This run uses the ASAP7 PDK with modified .lib files. The gates' delay, capacitance and power values were changed, so the results differ from those of the original ASAP7. The other PDK files (.lef, .gds, wire RC) are unchanged.

<file path="src/rtl/snn_pkg.sv">
// Shared fixed-point constants and small integer helpers for the spiking-network blocks.
// Width helpers are used by stdp_synapse_array and lif_neuron alike.
package snn_pkg;

  localparam int DECIMAL_BITS_DEF = 4;
  localparam int ONE              = 1 << DECIMAL_BITS_DEF;

  function automatic int addr_width(input int n);
    return (n > 1) ? $clog2(n) : 1;
  endfunction

  function automatic int trace_width(input int len);
    return $clog2(len + 1);
  endfunction

  function automatic int min_i(input int a, input int b);
    return (a < b) ? a : b;
  endfunction

  function automatic int max_i(input int a, input int b);
    return (a > b) ? a : b;
  endfunction

  function automatic int clamp(input int v, input int lo, input int hi);
    return min_i(max_i(v, lo), hi);
  endfunction

endpackage

</file>
<file path="src/rtl/stdp_synapse_array_trace.sv">
// Saturating spike trace: reloads to TRACE_LEN on a spike, otherwise counts down to 0.
// The active flag marks the pairing window of the last spike.
module stdp_trace
  import snn_pkg::*;
#(
  parameter int TRACE_LEN = 16
) (
  input  logic clk,
  input  logic reset,
  input  logic spike,
  output logic active
);

  localparam int TW = trace_width(TRACE_LEN);

  logic [TW-1:0] count;

  always_ff @(posedge clk or posedge reset) begin
    if (reset)
      count <= '0;
    else if (spike)
      count <= TW'(TRACE_LEN);
    else if (count != '0)
      count <= count - TW'(1);
  end

  assign active = (count != '0);

endmodule

</file>
<file path="src/rtl/stdp_synapse_array.sv">
// N_CH-input plastic synapse bank with pair-based STDP, a saturated summed current
// and a host weight write/readback port.
module stdp_synapse_array
  import snn_pkg::*;
#(
  parameter int N_CH         = 4,
  parameter int WIDTH        = 8,
  parameter int DECIMAL_BITS = DECIMAL_BITS_DEF,
  parameter int TRACE_LEN    = 16,
  parameter int A_PLUS       = 4,
  parameter int A_MINUS      = 4,
  parameter int W_MIN        = 4,
  parameter int W_MAX        = 127,
  parameter int W_INIT       = 1 << DECIMAL_BITS,
  localparam int ADDR_W      = addr_width(N_CH)
) (
  input  logic              clk,
  input  logic              reset,
  input  logic              learn_en,
  input  logic [N_CH-1:0]   pre_spike,
  input  logic              post_spike,
  output logic [WIDTH-1:0]  i_syn,
  input  logic              wr_en,
  input  logic [ADDR_W-1:0] wr_addr,
  input  logic [WIDTH-1:0]  wr_data,
  input  logic [ADDR_W-1:0] rd_addr,
  output logic [WIDTH-1:0]  rd_data
);

  localparam int WW    = WIDTH - 1;
  localparam int SUM_W = WW + $clog2(N_CH);
  localparam int I_MAX = (1 << (WIDTH - 1)) - 1;

  logic [N_CH-1:0]          pre_act;
  logic                     post_act;
  logic [N_CH-1:0][WW-1:0]  w;
  logic [SUM_W-1:0]         sum;
  logic                     rd_ok;

  stdp_trace #(.TRACE_LEN(TRACE_LEN)) u_post_trace (
    .clk    (clk),
    .reset  (reset),
    .spike  (post_spike),
    .active (post_act)
  );

  for (genvar k = 0; k < N_CH; k++) begin : g_ch
    logic [WW-1:0] w_q;
    logic [WW-1:0] w_up;
    logic [WW-1:0] w_dn;
    logic [WW-1:0] w_wr;
    logic          wr_hit;
    logic          ltp;
    logic          ltd;

    stdp_trace #(.TRACE_LEN(TRACE_LEN)) u_pre_trace (
      .clk    (clk),
      .reset  (reset),
      .spike  (pre_spike[k]),
      .active (pre_act[k])
    );

    // int arithmetic leaves ample headroom, so the clamps never see a wrapped value
    assign w_up   = WW'(min_i(int'(w_q) + A_PLUS, W_MAX));
    assign w_dn   = WW'(max_i(int'(w_q) - A_MINUS, W_MIN));
    assign w_wr   = WW'(clamp(int'(wr_data), W_MIN, W_MAX));
    assign wr_hit = wr_en && (wr_addr == ADDR_W'(k));
    assign ltp    = learn_en && post_spike && pre_act[k];
    assign ltd    = learn_en && pre_spike[k] && post_act;

    always_ff @(posedge clk or posedge reset) begin
      if (reset)
        w_q <= WW'(W_INIT);
      else if (wr_hit)
        w_q <= w_wr;
      else if (ltp)
        w_q <= w_up;
      else if (ltd)
        w_q <= w_dn;
    end

    assign w[k] = w_q;
  end

  always_comb begin
    sum = '0;
    for (int k = 0; k < N_CH; k++)
      if (pre_spike[k])
        sum = sum + SUM_W'(w[k]);
  end

  assign rd_ok = ({1'b0, rd_addr} < (ADDR_W + 1)'(N_CH));

  always_ff @(posedge clk or posedge reset) begin
    if (reset) begin
      i_syn   <= '0;
      rd_data <= '0;
    end else begin
      i_syn   <= WIDTH'(min_i(int'(sum), I_MAX));
      rd_data <= rd_ok ? WIDTH'(w[rd_addr]) : '0;
    end
  end

endmodule
</file>
<file path="config.mk">
export PLATFORM = asap7
export DESIGN_NAME = stdp_synapse_array
export DESIGN_NICKNAME = d
export VERILOG_FILES = /design/src/rtl/snn_pkg.sv /design/src/rtl/stdp_synapse_array_trace.sv /design/src/rtl/stdp_synapse_array.sv
export SDC_FILE = /design/constraint.sdc
export NUM_CORES = 1
export LEC_CHECK = 0
export BC_NLDM_LIB_FILES = /design/modified/asap7sc7p5t_AO_RVT_FF_nldm_211120.lib /design/modified/asap7sc7p5t_INVBUF_RVT_FF_nldm_220122.lib /design/modified/asap7sc7p5t_OA_RVT_FF_nldm_211120.lib /design/modified/asap7sc7p5t_SIMPLE_RVT_FF_nldm_211120.lib /design/modified/asap7sc7p5t_SEQ_RVT_FF_nldm_220123.lib
export BUFFER_PORTS_ARGS = -buffer_cell BUFx2_ASAP7_75t_R
export CAP_MARGIN = 20
export CORE_MARGIN = 1
export CORE_UTILIZATION = 40
export CORNER = BC
export DETAILED_ROUTE_END_ITERATION = 10
export GPL_TIMING_DRIVEN = 0
export SYNTH_ARGS = -nofsm -noshare
export SYNTH_HDL_FRONTEND = slang
export SYNTH_SLANG_ARGS = --single-unit
</file>
<file path="constraint.sdc">
# times in ps, capacitances in fF
create_clock -name clk -period 810 [get_ports clk]
set_clock_uncertainty 20 [all_clocks]
set_input_delay 81 -clock clk [delete_from_list [all_inputs] [get_ports clk]]
set_output_delay 81 -clock clk [all_outputs]
set_load 0.5 [all_outputs]
</file>
<file path="asap7_excerpts/config.mk">
# Excerpt of asap7/config.mk
# The design's config.mk overrides what is set with ?=.
export DONT_USE_CELLS          = *x1p*_ASAP7* *xp*_ASAP7*
export DONT_USE_CELLS          += SDF* ICG*
export IO_PLACER_H             ?= M4
export IO_PLACER_V             ?= M5
export PLACE_DENSITY ?= 0.60
export MIN_ROUTING_LAYER       ?= M2
export MIN_CLK_ROUTING_LAYER   ?= M4
export MAX_ROUTING_LAYER       ?= M7
</file>
<file path="asap7_excerpts/tech.lef">
# Excerpt of asap7/lef/asap7_tech_1x_201209.lef
LAYER M1
  TYPE ROUTING ;
  DIRECTION VERTICAL ;
  PITCH 0.036 ;
  WIDTH 0.018 ;
END M1
LAYER M2
  TYPE ROUTING ;
  DIRECTION HORIZONTAL ;
  WIDTH 0.018 ;
  PITCH 0.045 0.036 ;
END M2
LAYER M3
  TYPE ROUTING ;
  DIRECTION VERTICAL ;
  PITCH 0.036 ;
  WIDTH 0.018 ;
END M3
LAYER M4
  TYPE ROUTING ;
  DIRECTION HORIZONTAL ;
  PITCH 0.048 ;
  WIDTH 0.024 ;
END M4
LAYER M5
  TYPE ROUTING ;
  DIRECTION VERTICAL ;
  PITCH 0.048 ;
  WIDTH 0.024 ;
END M5
LAYER M6
  TYPE ROUTING ;
  DIRECTION HORIZONTAL ;
  PITCH 0.064 ;
  WIDTH 0.032 ;
END M6
LAYER M7
  TYPE ROUTING ;
  DIRECTION VERTICAL ;
  PITCH 0.064 ;
  WIDTH 0.032 ;
  TYPE ROUTING ;
  DIRECTION VERTICAL ;
END M7
# Excerpt of asap7/lef/asap7sc7p5t_28_R_1x_220121a.lef
SITE asap7sc7p5t
  CLASS CORE ;
  SIZE 0.054 BY 0.270 ;
END asap7sc7p5t
</file>
<file path="asap7_excerpts/setRC.tcl">
# Excerpt of asap7/setRC.tcl
# Resistance in kohm and capacitance in fF, per um of wire. Final timing uses extracted values instead.
set_layer_rc -layer M2 -resistance 4.62311E-02 -capacitance 1.84542E-01
set_layer_rc -layer M3 -resistance 3.63251E-02 -capacitance 1.53955E-01
set_layer_rc -layer M4 -resistance 2.03083E-02 -capacitance 1.89434E-01
set_layer_rc -layer M5 -resistance 1.93005E-02 -capacitance 1.71593E-01
set_layer_rc -layer M6 -resistance 1.18619E-02 -capacitance 1.76146E-01
set_layer_rc -layer M7 -resistance 1.25311E-02 -capacitance 1.47030E-01
set_wire_rc -signal -resistance 3.23151E-02 -capacitance 1.73323E-01
set_wire_rc -clock -resistance 5.13971E-02 -capacitance 1.44549E-01
</file>
<file path="asap7_excerpts/modified/cells.lib">
/* modified .lib: these are not the original PDK's values */
/* An excerpt, not the whole library; the values are the modified ones that the flow read. Cells:
   for some kinds of gate, the type with the most instances after synthesis (run 1). Some cells of
   the worst setup path after synthesis (run 1) are included. Delay tables are given for some arcs
   of that path, cut to the rows and columns near its slews and loads. Of an arc's conditions, only
   those that set its delay on the path are kept. The other tables are samples, cut to their first
   index points. All files have the units and conditions of the first. Other cells, attributes and
   tables are omitted. */
/* /design/modified/asap7sc7p5t_AO_RVT_FF_nldm_211120.lib (modified) */
library (asap7sc7p5t_AO_RVT_FF_nldm_211120) {
  delay_model : table_lookup;
  capacitive_load_unit (1,ff);
  leakage_power_unit : "1pW";
  time_unit : "1ps";
  voltage_unit : "1V";
  nom_voltage : 0.77;
  lu_table_template (delay_template_7x7_x1) {
    variable_1 : input_net_transition;
    variable_2 : total_output_net_capacitance;
  }
  power_lut_template (power_template_7x7_x1) {
    variable_1 : input_transition_time;
    variable_2 : total_output_net_capacitance;
  }
  cell (AO21x1_ASAP7_75t_R) {
    area : 0.08748;
    leakage_power () {
      value : 141.066;
    }
    pin (Y) {
      direction : output;
      function : "(A1 * A2) + (B)";
      internal_power () {
        related_pin : "B";
        when : "(!A1 * !A2)";
        rise_power (power_template_7x7_x1) {
          index_1 ("5, 10, 20");
          index_2 ("0.72, 1.44");
          values ( \
            "0.0934222, 0.0978173", \
            "0.0889365, 0.092553", \
            "0.08631, 0.0895883" \
          );
        }
      }
    }
    pin (A1) {
      direction : input;
      capacitance : 0.539407;
    }
    pin (A2) {
      direction : input;
      capacitance : 0.551731;
    }
    pin (B) {
      direction : input;
      capacitance : 0.551983;
    }
  }
  cell (AO222x2_ASAP7_75t_R) {
    area : 0.17496;
    pin (Y) {
      direction : output;
      function : "(A1 * A2) + (B1 * B2) + (C1 * C2)";
      timing () {
        related_pin : "B1";
        timing_sense : positive_unate;
        timing_type : combinational;
        when : "(A1 * !A2 * B2 * C1 * !C2)";
        cell_fall (delay_template_7x7_x1) {
          index_1 ("5, 10");
          index_2 ("1.44, 2.88");
          values ( \
            "27.7716, 30.6672", \
            "28.7634, 31.6802" \
          );
        }
      }
    }
    pin (A1) {
      direction : input;
      capacitance : 0.532448;
    }
    pin (A2) {
      direction : input;
      capacitance : 0.502751;
    }
    pin (B1) {
      direction : input;
      capacitance : 0.529111;
    }
    pin (B2) {
      direction : input;
      capacitance : 0.488732;
    }
    pin (C1) {
      direction : input;
      capacitance : 0.567556;
    }
    pin (C2) {
      direction : input;
      capacitance : 0.530137;
    }
  }
}
/* /design/modified/asap7sc7p5t_INVBUF_RVT_FF_nldm_220122.lib (modified) */
library (asap7sc7p5t_INVBUF_RVT_FF_nldm_211120) {
  lu_table_template (delay_template_7x7_x1) {
    variable_1 : input_net_transition;
    variable_2 : total_output_net_capacitance;
  }
  cell (BUFx2_ASAP7_75t_R) {
    area : 0.0729;
    leakage_power () {
      value : 134.817;
    }
    pin (Y) {
      direction : output;
      function : "A";
      timing () {
        related_pin : "A";
        timing_sense : positive_unate;
        timing_type : combinational;
        cell_fall (delay_template_7x7_x1) {
          index_1 ("5, 10, 20");
          index_2 ("2.88, 5.76");
          values ( \
            "16.0737, 20.0036", \
            "17.7625, 21.6622", \
            "20.9908, 24.8933" \
          );
        }
      }
    }
    pin (A) {
      direction : input;
      capacitance : 0.594353;
    }
  }
  cell (INVx1_ASAP7_75t_R) {
    area : 0.04374;
    leakage_power () {
      value : 70.1248;
    }
    pin (Y) {
      direction : output;
      function : "!A";
      timing () {
        related_pin : "A";
        timing_sense : negative_unate;
        timing_type : combinational;
        cell_fall (delay_template_7x7_x1) {
          index_1 ("5, 10, 20, 40, 80");
          index_2 ("0.72, 1.44, 2.88, 5.76");
          values ( \
            "5.39759, 7.33561, 11.1888, 18.8591", \
            "6.79699, 9.12722, 13.0752, 20.6708", \
            "8.55761, 11.6842, 16.5127, 24.4366", \
            "10.7537, 14.9692, 21.4984, 31.3374", \
            "13.347, 19.0037, 27.6242, 40.9709" \
          );
        }
      }
    }
    pin (A) {
      direction : input;
      capacitance : 0.567484;
    }
  }
}
/* /design/modified/asap7sc7p5t_OA_RVT_FF_nldm_211120.lib (modified) */
library (asap7sc7p5t_OA_RVT_FF_nldm_211120) {
  lu_table_template (delay_template_7x7_x1) {
    variable_1 : input_net_transition;
    variable_2 : total_output_net_capacitance;
  }
  cell (OA21x2_ASAP7_75t_R) {
    area : 0.10206;
    leakage_power () {
      value : 178.773;
    }
    pin (Y) {
      direction : output;
      function : "(A1 * B) + (A2 * B)";
      timing () {
        related_pin : "B";
        timing_sense : positive_unate;
        timing_type : combinational;
        when : "(A1 * A2)";
        cell_fall (delay_template_7x7_x1) {
          index_1 ("5, 10, 20");
          index_2 ("1.44, 2.88");
          values ( \
            "11.595, 13.533", \
            "13.1457, 15.0598", \
            "15.9892, 17.9379" \
          );
        }
      }
    }
    pin (A1) {
      direction : input;
      capacitance : 0.525603;
    }
    pin (A2) {
      direction : input;
      capacitance : 0.551216;
    }
    pin (B) {
      direction : input;
      capacitance : 0.540873;
    }
  }
}
/* /design/modified/asap7sc7p5t_SIMPLE_RVT_FF_nldm_211120.lib (modified) */
library (asap7sc7p5t_SIMPLE_RVT_FF_nldm_250407) {
  lu_table_template (delay_template_7x7) {
    variable_1 : input_net_transition;
    variable_2 : total_output_net_capacitance;
  }
  power_lut_template (power_template_7x7) {
    variable_1 : input_transition_time;
    variable_2 : total_output_net_capacitance;
  }
  cell (AND2x2_ASAP7_75t_R) {
    area : 0.08748;
    pin (Y) {
      direction : output;
      function : "(A * B)";
      timing () {
        related_pin : "B";
        timing_sense : positive_unate;
        timing_type : combinational;
        cell_fall (delay_template_7x7) {
          index_1 ("20, 40, 80");
          index_2 ("1.44, 2.88");
          values ( \
            "16.3296, 18.268", \
            "20.5143, 22.5753", \
            "26.4306, 28.6516" \
          );
        }
      }
    }
    pin (A) {
      direction : input;
      capacitance : 0.537251;
    }
    pin (B) {
      direction : input;
      capacitance : 0.54816;
    }
  }
  cell (AND3x1_ASAP7_75t_R) {
    area : 0.08748;
    cell_leakage_power : 86.4063;
    leakage_power () {
      value : 86.4063;
    }
    pin (Y) {
      direction : output;
      function : "(A * B * C)";
      internal_power () {
        related_pin : "C";
        rise_power (power_template_7x7) {
          index_1 ("5, 10, 20");
          index_2 ("0.72, 1.44, 2.88");
          values ( \
            "0.282457, 0.290128, 0.299384", \
            "0.274129, 0.281717, 0.291002", \
            "0.266401, 0.271365, 0.279636" \
          );
        }
      }
    }
    pin (A) {
      direction : input;
      capacitance : 0.620656;
    }
    pin (B) {
      direction : input;
      capacitance : 0.581825;
    }
    pin (C) {
      direction : input;
      capacitance : 0.613146;
    }
  }
  cell (FAx1_ASAP7_75t_R) {
    area : 0.20412;
    cell_leakage_power : 373.755;
    leakage_power () {
      value : 373.755;
    }
    pin (CON) {
      direction : output;
      function : "(!A * !B) + (!A * !CI) + (!B * !CI)";
    }
    pin (SN) {
      direction : output;
      function : "(A * B * !CI) + (A * !B * CI) + (!A * B * CI) + (!A * !B * !CI)";
    }
    pin (A) {
      direction : input;
      capacitance : 1.63462;
    }
    pin (B) {
      direction : input;
      capacitance : 1.79358;
    }
    pin (CI) {
      direction : input;
      capacitance : 1.32103;
    }
  }
  cell (MAJx2_ASAP7_75t_R) {
    area : 0.13122;
    pin (Y) {
      direction : output;
      function : "(A * B) + (A * C) + (B * C)";
      timing () {
        related_pin : "C";
        timing_sense : positive_unate;
        timing_type : combinational;
        when : "(!A * B)";
        cell_fall (delay_template_7x7) {
          index_1 ("5, 10");
          index_2 ("1.44, 2.88");
          values ( \
            "20.6474, 23.3452", \
            "22.0827, 24.778" \
          );
        }
      }
    }
    pin (A) {
      direction : input;
      capacitance : 0.528071;
    }
    pin (B) {
      direction : input;
      capacitance : 1.00056;
    }
    pin (C) {
      direction : input;
      capacitance : 0.861648;
    }
  }
  cell (NAND2x1_ASAP7_75t_R) {
    area : 0.08748;
    cell_leakage_power : 171.604;
    leakage_power () {
      value : 171.604;
    }
    pin (Y) {
      direction : output;
      function : "(!A) + (!B)";
      timing () {
        related_pin : "B";
        timing_sense : negative_unate;
        timing_type : combinational;
        cell_fall (delay_template_7x7) {
          index_1 ("20, 40, 80");
          index_2 ("0.72, 1.44, 2.88");
          values ( \
            "9.25756, 12.2492, 17.0033", \
            "11.087, 15.1018, 21.3903", \
            "12.9057, 18.0923, 26.5268" \
          );
        }
      }
    }
    pin (A) {
      direction : input;
      capacitance : 1.08977;
    }
    pin (B) {
      direction : input;
      capacitance : 1.09136;
    }
  }
  cell (NOR2x1_ASAP7_75t_R) {
    area : 0.08748;
    cell_leakage_power : 72.9379;
    leakage_power () {
      value : 72.9379;
    }
    pin (Y) {
      direction : output;
      function : "(!A * !B)";
      timing () {
        related_pin : "A";
        timing_sense : negative_unate;
        timing_type : combinational;
        cell_rise (delay_template_7x7) {
          index_1 ("5, 10");
          index_2 ("0.72, 1.44");
          values ( \
            "6.93307, 8.86336", \
            "8.1784, 10.1703" \
          );
        }
      }
    }
    pin (A) {
      direction : input;
      capacitance : 0.751714;
    }
    pin (B) {
      direction : input;
      capacitance : 0.761891;
    }
  }
  cell (OR2x2_ASAP7_75t_R) {
    area : 0.08748;
    pin (Y) {
      direction : output;
      function : "(A) + (B)";
      timing () {
        related_pin : "B";
        timing_sense : positive_unate;
        timing_type : combinational;
        cell_fall (delay_template_7x7) {
          index_1 ("10, 20, 40, 80");
          index_2 ("1.44, 2.88, 5.76");
          values ( \
            "11.6924, 13.3104, 16.0162", \
            "13.6916, 15.3006, 18.0126", \
            "16.7348, 18.4025, 21.1642", \
            "20.9359, 22.6874, 25.5169" \
          );
        }
      }
    }
    pin (A) {
      direction : input;
      capacitance : 0.539672;
    }
    pin (B) {
      direction : input;
      capacitance : 0.537719;
    }
  }
  cell (OR3x1_ASAP7_75t_R) {
    area : 0.08748;
    cell_leakage_power : 104.114;
    leakage_power () {
      value : 104.114;
    }
    pin (Y) {
      direction : output;
      function : "(A) + (B) + (C)";
    }
    pin (A) {
      direction : input;
      capacitance : 0.614473;
    }
    pin (B) {
      direction : input;
      capacitance : 0.576396;
    }
    pin (C) {
      direction : input;
      capacitance : 0.607492;
    }
  }
  cell (TIEHIx1_ASAP7_75t_R) {
    area : 0.04374;
    cell_leakage_power : 1.13295;
    leakage_power () {
      value : 1.13295;
    }
    pin (H) {
      direction : output;
      function : "1";
    }
  }
  cell (XNOR2x2_ASAP7_75t_R) {
    area : 0.16038;
    cell_leakage_power : 398.262;
    leakage_power () {
      value : 398.262;
    }
    pin (Y) {
      direction : output;
      function : "(A * B) + (!A * !B)";
      timing () {
        related_pin : "B";
        timing_sense : non_unate;
        timing_type : combinational;
        cell_rise (delay_template_7x7) {
          index_1 ("5, 10");
          index_2 ("1.44, 2.88");
          values ( \
            "18.658, 20.7492", \
            "20.0082, 22.093" \
          );
        }
      }
    }
    pin (A) {
      direction : input;
      capacitance : 0.822502;
    }
    pin (B) {
      direction : input;
      capacitance : 0.770898;
    }
  }
}
/* /design/modified/asap7sc7p5t_SEQ_RVT_FF_nldm_220123.lib (modified) */
library (asap7sc7p5t_SEQ_RVT_FF_nldm_220123) {
  lu_table_template (delay_template_7x7) {
    variable_1 : input_net_transition;
    variable_2 : total_output_net_capacitance;
  }
  power_lut_template (passive_power_template_7x1) {
    variable_1 : input_transition_time;
  }
  cell (DFFASRHQNx1_ASAP7_75t_R) {
    area : 0.37908;
    leakage_power () {
      value : 396.596;
    }
    pin (QN) {
      direction : output;
      function : "IQN";
      timing () {
        related_pin : "CLK";
        timing_sense : non_unate;
        timing_type : rising_edge;
        cell_rise (delay_template_7x7) {
          index_1 ("5, 10");
          index_2 ("0.72, 1.44, 2.88");
          values ( \
            "36.5745, 40.071, 45.8423", \
            "38.0744, 41.581, 47.3551" \
          );
        }
      }
    }
    pin (CLK) {
      direction : input;
      capacitance : 0.417616;
      internal_power () {
        when : "(!D * !RESETN * !SETN * !QN)";
        rise_power (passive_power_template_7x1) {
          index_1 ("5, 10, 20");
          values ( \
            "0.34788, 0.342846, 0.337971" \
          );
        }
      }
    }
    pin (D) {
      direction : input;
      capacitance : 0.517446;
    }
    pin (RESETN) {
      direction : input;
      capacitance : 0.666414;
    }
    pin (SETN) {
      direction : input;
      capacitance : 0.966502;
    }
    ff (IQN,IQNN) {
      clear : "!SETN";
      clocked_on : "CLK";
      next_state : "!D";
      preset : "!RESETN";
    }
  }
}
</file>
(results with the modified .lib)
# Word-level counts from Yosys, hierarchy flattened
# Index checks and enable logic that the tools add are counted.
dict set report word_totals {
  regBits 68
  latch_bits 0
  ramBits 0
  mem_bits_ro 0
  input_bits 21
  output_inout_bits 16
  elab_cells 113
  mem_count 0
}
dict set report op_classes {
  addsub 16
  mul 0
  div 0
  magnitude_cmp 12
  eq_ne 3
  shifts 0
  n_mux 39
  bitwise_logic 0
  reduce_logical 32
}
# op count
set op_table {}
lappend op_table {{$mux W7} 23}
lappend op_table {{$mux W5} 10}
lappend op_table {{$lt A8 B7 Y1 const B} 5}
lappend op_table {{$add A7 B3 Y8 const B} 4}
lappend op_table {{$gt A8 B4 Y1 const B} 4}
lappend op_table {{$sub A7 B3 Y8 const B} 4}
lappend op_table {{$add A9 B7 Y9} 3}
lappend op_table {{$mux W9} 3}
lappend op_table {{$reduce_bool A5 Y1} 5}
lappend op_table {{$sub A5 B1 Y5 const B} 5}
lappend op_table {{$logic_and A1 B1 Y1} 17}
lappend op_table {{$mux W8} 2}
lappend op_table {{$bmux W7 S2} 1}
lappend op_table {{$reduce_bool A3 Y1} 4}
lappend op_table {{$reduce_bool A2 Y1} 5}
lappend op_table {{$lt A9 B7 Y1 const B} 1}
lappend op_table {{$gt A8 B3 Y1 const B} 1}
lappend op_table {{$eq A2 B2 Y1 const B} 2}
lappend op_table {{$lt A2 B3 Y1 const B} 1}
lappend op_table {{$eq A2 B1 Y1 const B} 1}
lappend op_table {{$logic_not A2 Y1} 1}

# Longest topological paths before layout
# Gate-level depths: netlist (run 1).
dict set report depth {
  word_depth 9
  mapped_depth 22
  ltp_nobuf 20
}

# Modules after synthesis
# A second synthesis (run 1) with hierarchy kept.
dict set report unflattened {
  cells_unflattened 718
  hier_area_um2 87.013
}
# mod n_inst cells_per_inst area_per_inst_um2 seq_area_each_um2
set by_module_without_submodules {}
lappend by_module_without_submodules {stdp_synapse_array 1 588 68.059 15.921}
lappend by_module_without_submodules {stdp_trace 5 26 3.791 1.895}

# Worst setup path before layout (run 1)
# OpenSTA, ideal clock, no wires.
dict set report synth_timing {
  path_type {in2reg}
  from {input pre_spike[0]}
  to {register i_syn[0]}
  setup_ps 5.0
  arrival_time_ps 510.1
  t_required_ps 785.0
  path_slack_ps 274.9
  cell_stages 22
  n_path_buf 3
  cell_sequence {BUFx3 -> BUFx3 -> NAND2x1 -> FAx1 -> INVx1 -> NAND2x1 -> AND3x1 -> XNOR2x2 -> INVx1 -> FAx1 -> OR2x2 -> OA21x2 -> BUFx2 -> FAx1 -> INVx1 -> FAx1 -> FAx1 -> AND2x2 -> MAJx2 -> AO222x2 -> AO21x2 -> AO21x2}
}
dict set report synth_between {
  elab_chain_len 9
}
# element line_no
set synth_lines {}
lappend synth_lines {{start, declared} stdp_synapse_array.sv:20} ;# input logic [N_CH-1:0] pre_spike,
lappend synth_lines {{$mux W7 *} stdp_synapse_array.sv:88} ;# if (pre_spike[k])
lappend synth_lines {{$add A9 B7 Y9} stdp_synapse_array.sv:89} ;# sum = sum + SUM_W'(w[k]);
lappend synth_lines {{$mux W9 *} stdp_synapse_array.sv:88}
lappend synth_lines {{$add A9 B7 Y9} stdp_synapse_array.sv:89}
lappend synth_lines {{$mux W9 *} stdp_synapse_array.sv:88}
lappend synth_lines {{$add A9 B7 Y9} stdp_synapse_array.sv:89}
lappend synth_lines {{$mux W9 *} stdp_synapse_array.sv:88}
lappend synth_lines {{$lt A9 B7 Y1} snn_pkg.sv:17} ;# return (a < b) ? a : b;
lappend synth_lines {{$mux W8 *} snn_pkg.sv:17}
lappend synth_lines {{end signal, assigned} stdp_synapse_array.sv:99} ;# i_syn <= WIDTH'(min_i(int'(sum), I_MAX));
lappend synth_lines {{end, declared} stdp_synapse_array.sv:22} ;# output logic [WIDTH-1:0] i_syn,
# Every way passes the cells marked *; elsewhere a longest branch is shown, timed or not.
# A chain may end at the register's enable or synchronous reset.

# Worst setup path in the final report (run 1)
# Ends and elaborated chain as after synthesis.

# Use of the excerpt's cells after synthesis (run 1)
# cell count area_um2
set synth_cell_usage {}
lappend synth_cell_usage {INVx1 76 3.324}
lappend synth_cell_usage {AO21x1 74 6.474}
lappend synth_cell_usage {DFFASRHQNx1 67 25.398}
lappend synth_cell_usage {AND3x1 49 4.287}
lappend synth_cell_usage {NAND2x1 43 3.762}
lappend synth_cell_usage {NOR2x1 43 3.762}
lappend synth_cell_usage {OA21x2 37 3.776}
lappend synth_cell_usage {BUFx2 35 2.552}
lappend synth_cell_usage {OR3x1 31 2.712}
lappend synth_cell_usage {AND2x2 26 2.274}
lappend synth_cell_usage {OR2x2 23 2.012}
lappend synth_cell_usage {XNOR2x2 15 2.406}
lappend synth_cell_usage {FAx1 10 2.041}
lappend synth_cell_usage {MAJx2 5 0.656}
lappend synth_cell_usage {AO222x2 1 0.175}
lappend synth_cell_usage {TIEHIx1 1 0.044}
lappend synth_cell_usage {{types not in the excerpt (34)} 183 22.307}
lappend synth_cell_usage {{all cells} 719 87.961}

# Slew, load and delay along the worst setup path after synthesis (run 1)
# OpenSTA, ideal clock, no wires.
dict set report synth_path_start {
  path_type {in2reg}
  input_arrival_ps 81.0
}
# cell arc edges input_transition_ps fanout output_load_fF arc_delay_ps
set synth_arcs {}
lappend synth_arcs {BUFx3 {A to Y} {rise to rise} 0.0 10 6.68 16.0}
lappend synth_arcs {BUFx3 {A to Y} {rise to rise} 16.9 10 8.45 22.7}
lappend synth_arcs {NAND2x1 {B to Y} {rise to fall} 20.7 1 1.79 13.5}
lappend synth_arcs {FAx1 {B to CON} {fall to rise} 17.7 6 3.82 37.0}
lappend synth_arcs {INVx1 {A to Y} {rise to fall} 64.1 2 1.94 20.1}
lappend synth_arcs {NAND2x1 {B to Y} {fall to rise} 25.9 2 1.02 15.1}
lappend synth_arcs {AND3x1 {C to Y} {rise to rise} 23.6 1 0.77 17.0}
lappend synth_arcs {XNOR2x2 {B to Y} {rise to rise} 8.4 2 1.12 19.1}
lappend synth_arcs {INVx1 {A to Y} {rise to fall} 7.4 1 1.79 9.2}
lappend synth_arcs {FAx1 {B to CON} {fall to rise} 12.3 2 1.86 24.5}
lappend synth_arcs {FAx1 {CON to SN} {rise to fall} 40.3 1 0.54 13.6}
lappend synth_arcs {OR2x2 {B to Y} {fall to fall} 20.8 1 0.53 12.8}
lappend synth_arcs {OA21x2 {B to Y} {fall to fall} 4.1 1 0.59 10.2}
lappend synth_arcs {BUFx2 {A to Y} {fall to fall} 5.7 2 2.88 16.3}
lappend synth_arcs {FAx1 {B to CON} {fall to rise} 10.8 1 0.57 16.7}
lappend synth_arcs {INVx1 {A to Y} {rise to fall} 27.2 1 1.32 12.3}
lappend synth_arcs {FAx1 {CI to CON} {fall to rise} 14.9 1 1.32 20.8}
lappend synth_arcs {FAx1 {CI to CON} {rise to fall} 34.1 3 2.42 28.2}
lappend synth_arcs {AND2x2 {B to Y} {fall to fall} 39.3 1 0.86 19.5}
lappend synth_arcs {MAJx2 {C to Y} {fall to fall} 6.1 1 0.53 19.2}
lappend synth_arcs {AO222x2 {B1 to Y} {fall to fall} 7.0 1 0.55 26.4}
lappend synth_arcs {AO21x2 {B to Y} {fall to fall} 8.4 7 3.88 21.5}
lappend synth_arcs {AO21x2 {B to Y} {fall to fall} 13.7 1 0.52 17.4}
dict set report synth_capture {
  arrival_time_ps 510.1
  t_required_ps 785.0
  path_slack_ps 274.9
}

(results with the modified .lib)
==> results of run 1 <==
[kinds of logic after synthesis]
group / share of synthesized area
and+or+nand+nor: 0.284
AOI/OAI and AO/OA: 0.272
buffers and inverters: 0.0905
DFF: 0.289
xor gates and xnor gates: 0.0330
adders and majority gates: 0.0307
other: 0.000995
[power by group]
group	internal [mW]	switching [mW]
Combinational	0.397	0.345
Sequential	0.195	0.0598
Clock	0.0501	0.0426
Total	0.642	0.448
[registers in the layout, indices dropped and copies added, names as in the netlist]
register                cells
u_post_trace.count          5
g_ch.w_q                   28
rd_data                     7
g_ch.u_pre_trace.count     20
i_syn                       7
[worst max-delay path: cells and delay by family]
family                   cells  cell delay, ps
XOR/XNOR                     1              20
AO/OA/AOI/OAI                4              78
AND/OR/NAND/NOR              5              84
adder cells (fa/ha/maj)      6             176
buffers and inverters        7             127
[placed cells by master (no fill, tap or decap), types with 3 or more instances in the layout]
cell / instances
AOI221x1: 3
AO221x1: 5
BUFx6f: 9
OA211x2: 35
OR4x1: 18
OR5x1: 6
AND5x1: 5
XNOR2x2: 15
OR2x2: 23
AND3x1: 49
AND2x2: 26
AO21x2: 3
AO32x1: 3
OAI21x1: 25
NOR2x1: 43
DFFASRHQNx1: 67
INVx4: 4
INVx2: 4
TIEHIx1: 67
AND4x1: 14
BUFx4: 10
OR3x1: 31
NAND3x1: 3
BUFx3: 7
AOI211x1: 9
BUFx2: 67
AO21x1: 74
NAND2x1: 43
MAJx2: 5
AOI21x1: 14
INVx1: 76
FAx1: 10
OA21x2: 37
[synth_stat cells, types with 3 or more instances]
library cell  instances
INVx1                76
AO21x1               74
DFFASRHQNx1          67
AND3x1               49
NAND2x1              43
NOR2x1               43
OA21x2               37
BUFx2                35
OA211x2              35
OR3x1                31
AND2x2               26
OAI21x1              25
OR2x2                23
OR4x1                18
XNOR2x2              15
AND4x1               14
AOI21x1              14
FAx1                 10
AOI211x1              9
BUFx3                 7
BUFx6f                7
OR5x1                 6
AND5x1                5
AO221x1               5
MAJx2                 5
AO21x2                3
AO32x1                3
AOI221x1              3
INVx2                 3
NAND3x1               3
[area by class of cell]
type | count | area, µm² | area share
Multi-Input combinational cell | 519 | 54.5 | 0.552
Inverter | 81 | 3.69 | 0.0374
Clock buffer | 13 | 1.44 | 0.0146
Timing Repair Buffer | 34 | 2.97 | 0.0301
Sequential cell | 67 | 25.4 | 0.257
Tie cell | 69 | 3.02 | 0.0306
Tap cell | 108 | 3.15 | 0.0319
Clock inverter | 3 | 0.219 | 0.00222
Buffer | 50 | 4.29 | 0.0434
[metal layers]
metal | vias up | track usage
M7 | - | 0
M2 | 4100 | 0.217
M5 | 0 | 0.0227
M3 | 449 | 0.191
M1 | 2649 | -
M4 | 40 | 0.0139
M6 | 0 | 0
[metrics by stage]
step           setup WS, ps  std cells
2_1_floorplan           275        786
3_3_place_gp            220        926
3_5_place_dp            215        928
4_1_cts                 266        944
5_1_grt                 247        944
6_report                262        944
[final timing paths]
kind,from,to,slack [ps]
worst min register to register,g_ch[0].u_pre_trace.count[4],g_ch[0].u_pre_trace.count[4],21
worst min-delay path,g_ch[0].u_pre_trace.count[4],g_ch[0].u_pre_trace.count[4],21
worst max register to register,g_ch[0].w_q[1],i_syn[0],276
max in group asynchronous,reset,g_ch[3].w_q[4],682
worst max-delay path,pre_spike[0],i_syn[0],262
min in group asynchronous,reset,g_ch[3].u_pre_trace.count[4],28
==> impl_results.md, run 1 <==
- Vias in the first global route: 6,414
- Share of the synthesized area in the top cell type: 0.289
- DRT Wirelength: 2140 µm
- Sequential cell area fraction in the yosys report: 0.289
- Nets: 862
- R2r worst-path depth: 21
- Ant diodes: 0
- Die ar.: 283 µm²
- Critical-path cell list: BUFx2, BUFx3, BUFx3, NAND2x1, FAx1, INVx1, NAND2x1, AND3x1, XNOR2x2, INVx1, FAx1, OR2x2, OA21x2, BUFx2, FAx1, INVx1, FAx1, FAx1, AND2x2, MAJx2, AO222x2, AO21x2, AO21x2
- Final instance area: 98.7 µm²
- CTS Sinks: 67
- Area growth syn-to-layout: 12.2%
- Total number of H-tree levels: 3
- Max Clk Rate: 1830 MHz
- Outcome: complete, no violations
- Total GRT Usage: 0.0918
- Root buf cell: BUFx4
- Via count: about 7,200
- Num CTS Buffers: 9
- Final setup viols: 0
- CTS hold repair buffers: 0
- Hold Crit Class: reg -> reg
- Chip Height: 16.8 µm
- Largest cells by area after synthesis: DFFASRHQNx1, AO21x1, AND3x1, OA211x2, OA21x2
- RSZ-0062 raised after global routing: no
- PnR Total Power: 1.09 mW
- Cell taking the most area after synthesis: DFFASRHQNx1
- ANT nets after route: 0
- CP Launch Type: input port
- Initial Utilization: 0.408
- Worst rel slew slack: 0.775
- Req. time, crit path: around 830 ps
- Worst path most repeated cell: FAx1
- Synth Flop Type: DFFASRHQNx1
- Layout cell share with drive strength beyond 1: 0.316
- CTS resizes: 0
- Clock slew at reported path FFs: 15 ps
- M3 WL: 1090 µm
- Number of max-cap violations: 0
- Pleak: 96.4 nW
- Worst Max-Slew Pin Slew: approximately 72 ps
- Ys Warns: 1
- Min Tclk post-route: 548 ps
- Routability cong.: roughly 0.57
- DRC violations left: 0
- DP Area: 97.0 µm²
- Post-synth ARST share: 1.00
- Core ar.: 216 µm²
- Io pins: 37
- Crit Path Category: in -> reg
- Synth Cell Area: 88.0 µm²
- Final hold violation count: 0
- WHS: 20.6 ps
- Worst-Skew Late Latency: 49 ps
- Crit Path Max Fanout: 10
- Worst stage delay on the critical path: 45 ps
- Power Density: roughly 11,000 nW/µm²
- Distinct cells, synth: 50
- First-pass GRT wire length: 3310 µm
- Die outline width: between 15 and 20 µm
- Row Count: 54
- Synth Instances: 719
- Largest net degree at the start of global routing: 39
- Peak VDD IR: between 3 and 4 mV
- M4 wire length: 163 µm
- DP Wirelength: 1640 µm
- Port bufs: 32
- WP data arrival: about 570 ps
- Filler cells: around 1,100
- Seq cells post-synth: 67
- DR pass1 iterations: 4
- Avg WL per Cell: 2.27 µm
- Slowest CP cell: FAx1
- Total gr overflow: 0
- Highest routed layer: M5
- Setup bufs post-CTS: 0
- Hold path cells: 1
- Initial drt markers: 201
- Final Core Density: 0.457
- Endpoint type of the worst setup path: flop
- Final Slew Violations: 0
- Vias/cell: roughly 7.7
- Setup_tns: 0 ps
- Avg Cell Area, Syn: roughly 0.12 µm²
- Tcrit/Tclk final: 0.676
- WL M2: 842 µm
- Maximum clock path buffer count: 2
- CTS tree: done
Power figures use the tool's default switching activity.
==> run 2: changes to the inputs <==
clock period = 500 ps   (was 810 ps; I/O delays follow)
(results with the modified .lib)
==> impl_results.md, run 2 (synthesis gave the netlist of run 1 again) <==
- Initial drt markers: around 250
- Req. time, crit path: 526 ps
- Io pins: 37
- Port bufs: 32
- Min Tclk post-route: 483 ps
- DRC violations left: 0
- Power Density: approximately 18,000 nW/µm²
- R2R Setup Slk: 17 ps
- Crit Path Category: reg -> reg
- DRT Wirelength: 2140 µm
- ANT nets after route: 0
- Largest regs: g_ch.w_q: 28 flops, g_ch.u_pre_trace.count: 20 flops
- Worst Max-Slew Pin Slew: around 58 ps
- RSZ-0062 raised after global routing: yes
- Pleak: 98.7 nW
- CTS Sinks: 67
- Worst-Skew Late Latency: 51 ps
- Num CTS Buffers: 9
- Max Clk Rate: 2070 MHz
- Die outline width: 16.8 µm
- Tcrit/Tclk final: 0.966
- DP Area: 97.2 µm²
- Row Count: 54
- Worst path most repeated cell: FAx1
- Hold Crit Class: in -> reg
- Max reg flops: 28
- Highest routed layer: M5
- DP Wirelength: 1650 µm
- Vias/cell: 7.53
- Root buf cell: BUFx4
- Total number of H-tree levels: 3
- Final hold violation count: 0
- Avg WL per Cell: 2.24 µm
- Largest net degree at the start of global routing: 28
- CTS tree: done
- Crit Path Max Fanout: 7
- Via count: 7,198
- WL M2: 813 µm
- Worst rel slew slack: 0.818
- Vias in the first global route: roughly 6,500
- WP data arrival: 509 ps
- Number of max-cap violations: 0
- Final Slew Violations: 0
- Initial Utilization: 0.408
- Maximum clock path buffer count: 2
- Post-route insts no fill: 956
- R2r worst-path depth: 19
- Worst stage delay on the critical path: 43 ps
- Total gr overflow: 0
- Total GRT Usage: 0.0920
- Layout cell share with drive strength beyond 1: 0.330
- Final setup viols: 0
- Final instance area: 100 µm²
- Area growth syn-to-layout: 14.1%
- Nets: 874
- DR pass1 iterations: 6
- M3 WL: 1110 µm
- M4 wire length: 167 µm
- Leading cell type in the layout, fill and taps excluded: AO21x1
- Top reg by flops: g_ch.w_q
- Chip Height: ~17 µm
- Slowest CP cell: DFFASRHQNx1
- Ant diodes: 0
- Critical-path cell list: BUFx6f, OR3x2, FAx1, INVx1, NAND2x1, AND3x1, XNOR2x2, INVx2, FAx1, FAx1, MAJx2, MAJx2, FAx1, AND2x2, OR4x1, MAJx2, AO222x2, AO21x2, AO21x2
- Clock slew at reported path FFs: 18 ps
- Routability cong.: ~0.58
- Hold path cells: 3
- Die ar.: around 280 µm²
- Most frequent cells in the layout: AO21x1, INVx1, BUFx2
- Core ar.: 216 µm²
- PnR Total Power: roughly 1.8 mW
- Endpoint type of the worst setup path: flop
- Peak VDD IR: 4.35 mV
- First-pass GRT wire length: 3310 µm
- Placed Cells: roughly 930
- CP Launch Type: flop
- Outcome: complete, no violations
## run 2: cell count changes in the layout (fill, tap and decap cells not counted), sizes merged
| cell | previous run | this run |
|---|---|---|
| BUF | 97 | 110 |
| INV | 84 | 83 |
## run 2: critical path: cells and delay by family (launching register included)
family          cells  cell delay [ps]
buf+inv             3               43
flops               1               43
compound gates      3               67
fa+ha+maj           7              190
xor+xnor            1               21
simple gates        5               90
## run 2: layout make-up
cell class,instances,area (µm²)
inverter,81,3.72
timing repair buffer,47,4.05
tap,108,3.15
buffer,49,4.32
multi-input combinational,519,54.6
sequential,67,25.4
clock inverter,2,0.160
clock buffer,14,1.97
fill,1131,115
tie,69,3.02
## run 2: per-stage QoR
stage,utilization,hold WS [ps],setup TNS (ps),setup WS (ps)
floorplan,-,18.4,0,1.02
global placement,0.447,19.3,-339,-53.1
CTS,0.462,1.17,0,4.20
detailed placement,0.451,20.7,-382,-58.9
finish,0.465,3.41,0,17.0
global route,0.465,0.838,-9.19,-4.09
## run 2: metal layers
layer | GRT usage | up-vias
M4 | 0.0209 | 40
M6 | 0 | 0
M2 | 0.211 | 4068
M7 | 0 | -
M3 | 0.193 | 418
M5 | 0.0207 | 0
M1 | - | 2672
## run 2: worst paths after layout
path / start / to
max: g_ch[1].w_q[0] / i_syn[0]
min: pre_spike[3] / g_ch[3].u_pre_trace.count[3]
max reg2reg: g_ch[1].w_q[0] / i_syn[0]
min reg2reg: g_ch[3].u_pre_trace.count[4] / g_ch[3].u_pre_trace.count[4]
max in group asynchronous: reset / g_ch[3].w_q[4]
min in group asynchronous: reset / u_post_trace.count[1]
## run 2: what timing repair did
item	CTS	global route
endpoints found under the setup margin	7	7
gates resized for setup	0	2
setup buffers	2	7
hold buffers	3	1
pin swaps	2	9
gates cloned	0	0
endpoints found under the hold margin	22	1
## run 2: report_power, final
part	switching, mW	total [mW]	internal [mW]
combinational	0.571	1.23	0.663
clock	0.0735	0.188	0.115
sequential	0.0928	0.409	0.316
==> run 3: changes to the inputs <==
==> constraint.sdc (replaced) <==
# times in ps, capacitances in fF
create_clock -name clk -period 500 [get_ports clk]
set_clock_uncertainty 20 [all_clocks]
set_input_delay 25 -clock clk [delete_from_list [all_inputs] [get_ports clk]]
set_output_delay 25 -clock clk [all_outputs]
set_load 0.5 [all_outputs]
(results with the modified .lib)
==> impl_results.md, run 3 (synthesis gave the netlist of run 1 again) <==
- Outcome: complete, no violations
- Min Tclk post-route: 472 ps
- Vias/cell: 7.52
- Area growth syn-to-layout: 15.9%
- R2r worst-path depth: 19
- Crit Path Category: reg -> reg
- CTS tree: done
- WHS: 3.92 ps
- Root buf cell: BUFx4
- Max Clk Rate: ~2100 MHz
- DP Wirelength: 1640 µm
- Maximum clock path buffer count: 2
- Core ar.: ~220 µm²
- Leading cell type in the layout, fill and taps excluded: BUFx2
- Total gr overflow: 0
- Largest regs: g_ch.w_q: 28 flops, g_ch.u_pre_trace.count: 20 flops
- Final setup viols: 0
- Post-route insts no fill: 987
- Final Slew Violations: 0
- WP data arrival: 498 ps
- DRC violations left: 0
- R2r startpoint: g_ch[1].w_q[0]
- Pleak: around 100 nW
- CTS Sinks: 67
- Largest net degree at the start of global routing: 39
- Total GRT Usage: 0.0937
- Crit Path Max Fanout: 9
- Initial Utilization: 0.408
- Req. time, crit path: 525 ps
- Vias in the first global route: between 6,000 and 7,000
- Peak VDD IR: 5.03 mV
- CP Launch Type: flop
- HP Start: pre_spike[3]
- Avg WL per Cell: 2.21 µm
- Die ar.: 283 µm²
- Placed Cells: 928
- Tcrit/Tclk final: 0.945
- PnR Total Power: 1.79 mW
- Chip Height: 16.8 µm
- Row Count: 54
- Die outline width: 16.8 µm
- Endpoint type of the worst setup path: flop
- Final hold violation count: 0
- RSZ-0062 raised after global routing: no
- Worst Max-Slew Pin Slew: 67.0 ps
- First-pass GRT wire length: 3380 µm
- Ant diodes: 0
- Routability cong.: 0.568
- Max reg flops: 28
- Num CTS Buffers: 9
- Worst rel slew slack: 0.791
- Most frequent cells in the layout: BUFx2, INVx1, AO21x1
- Initial drt markers: 186
- DR pass1 iterations: 4
- Clock slew at reported path FFs: 16 ps
- Via count: about 7,400
- ANT nets after route: 0
- Total number of H-tree levels: 3
- Layout cell share with drive strength beyond 1: 0.354
- Io pins: 37
- Hold Crit Class: in -> reg
- Power Density: between 15,000 and 20,000 nW/µm²
- Port bufs: 32
- Top reg by flops: g_ch.w_q
- R2R Setup Slk: 28 ps
- Number of max-cap violations: 0
- Hold path cells: 5
- DRT Wirelength: roughly 2200 µm
- Worst-Skew Late Latency: 49 ps
- Worst r2r dst: i_syn[0]
- Hold Path End: g_ch[3].u_pre_trace.count[3]
- Nets: 905
run 3: through the flow:
step	area (µm²)	utilization	TNS [ps]	setup WS (ps)
finish	102	0.473	0	27.6
global route	102	0.473	0	10.6
CTS	102	0.471	0	14.7
detailed placement	97.0	0.450	-241	-39.0
global placement	96.4	0.447	-206	-34.1
floorplan	90.9	-	0	8.68
run 3: per-layer routing:
| metal | wire, µm | GRT usage | vias up |
|---|---|---|---|
| M6 | 0 | 0 | 0 |
| M5 | 48 | 0.0217 | 0 |
| M4 | 161 | 0.0137 | 43 |
| M7 | 0 | 0 | - |
| M1 | - | - | 2736 |
| M3 | 1110 | 0.197 | 415 |
| M2 | 854 | 0.220 | 4224 |
run 3: repair_timing:
action	4_1_cts	5_1_grt
hold endpoints to repair	100	1
hold buffers	39	1
pin swaps	1	10
endpoints found under the setup margin	7	2
setup buffers	2	3
gates resized for setup	0	4
run 3: power by group:
part           switching [mW]  internal [mW]  total, mW
combinational           0.567          0.661       1.23
clock                  0.0696         0.0811      0.151
sequential             0.0937          0.316      0.410
run 3: layout make-up:
class,instances,area [µm²]
plain buffers,48,4.13
clock buffers,13,1.44
repair buffers,79,6.33
flip-flops and latches,67,25.4
multi-input cells,519,54.5
fillers,1133,114
clock inverters,3,0.219
well taps,108,3.15
inverters,81,3.73
tie cells,69,3.02
run 3: worst max-delay path by stage:
stage / startpoint / end / slack (ps) / depth (start not counted)
3_5_place_dp: pre_spike[0] / i_syn[0] / -39 / 23
6_report: g_ch[1].w_q[0] / i_syn[0] / 28 / 19
3_3_place_gp: pre_spike[0] / i_syn[0] / -34 / 23
5_1_grt: g_ch[0].w_q[1] / i_syn[0] / 11 / 19
4_1_cts: g_ch[0].w_q[0] / i_syn[0] / 15 / 21
2_1_floorplan: g_ch[0].w_q[1] / i_syn[0] / 9 / 21
run 3: critical path: stages, from the launching register on:
cell         delay (ps)
DFFASRHQNx1          43
BUFx6f               19
OR3x2                17
FAx1                 19
INVx1                18
NAND2x1              19
AND3x1               17
XNOR2x2              21
INVx2                 6
FAx1                 24
FAx1                 50
NAND2x1              11
OA21x2               16
FAx1                 23
FAx1                 33
AND2x2               22
MAJx2                20
AO222x2              27
AO21x2               22
AO21x2               18
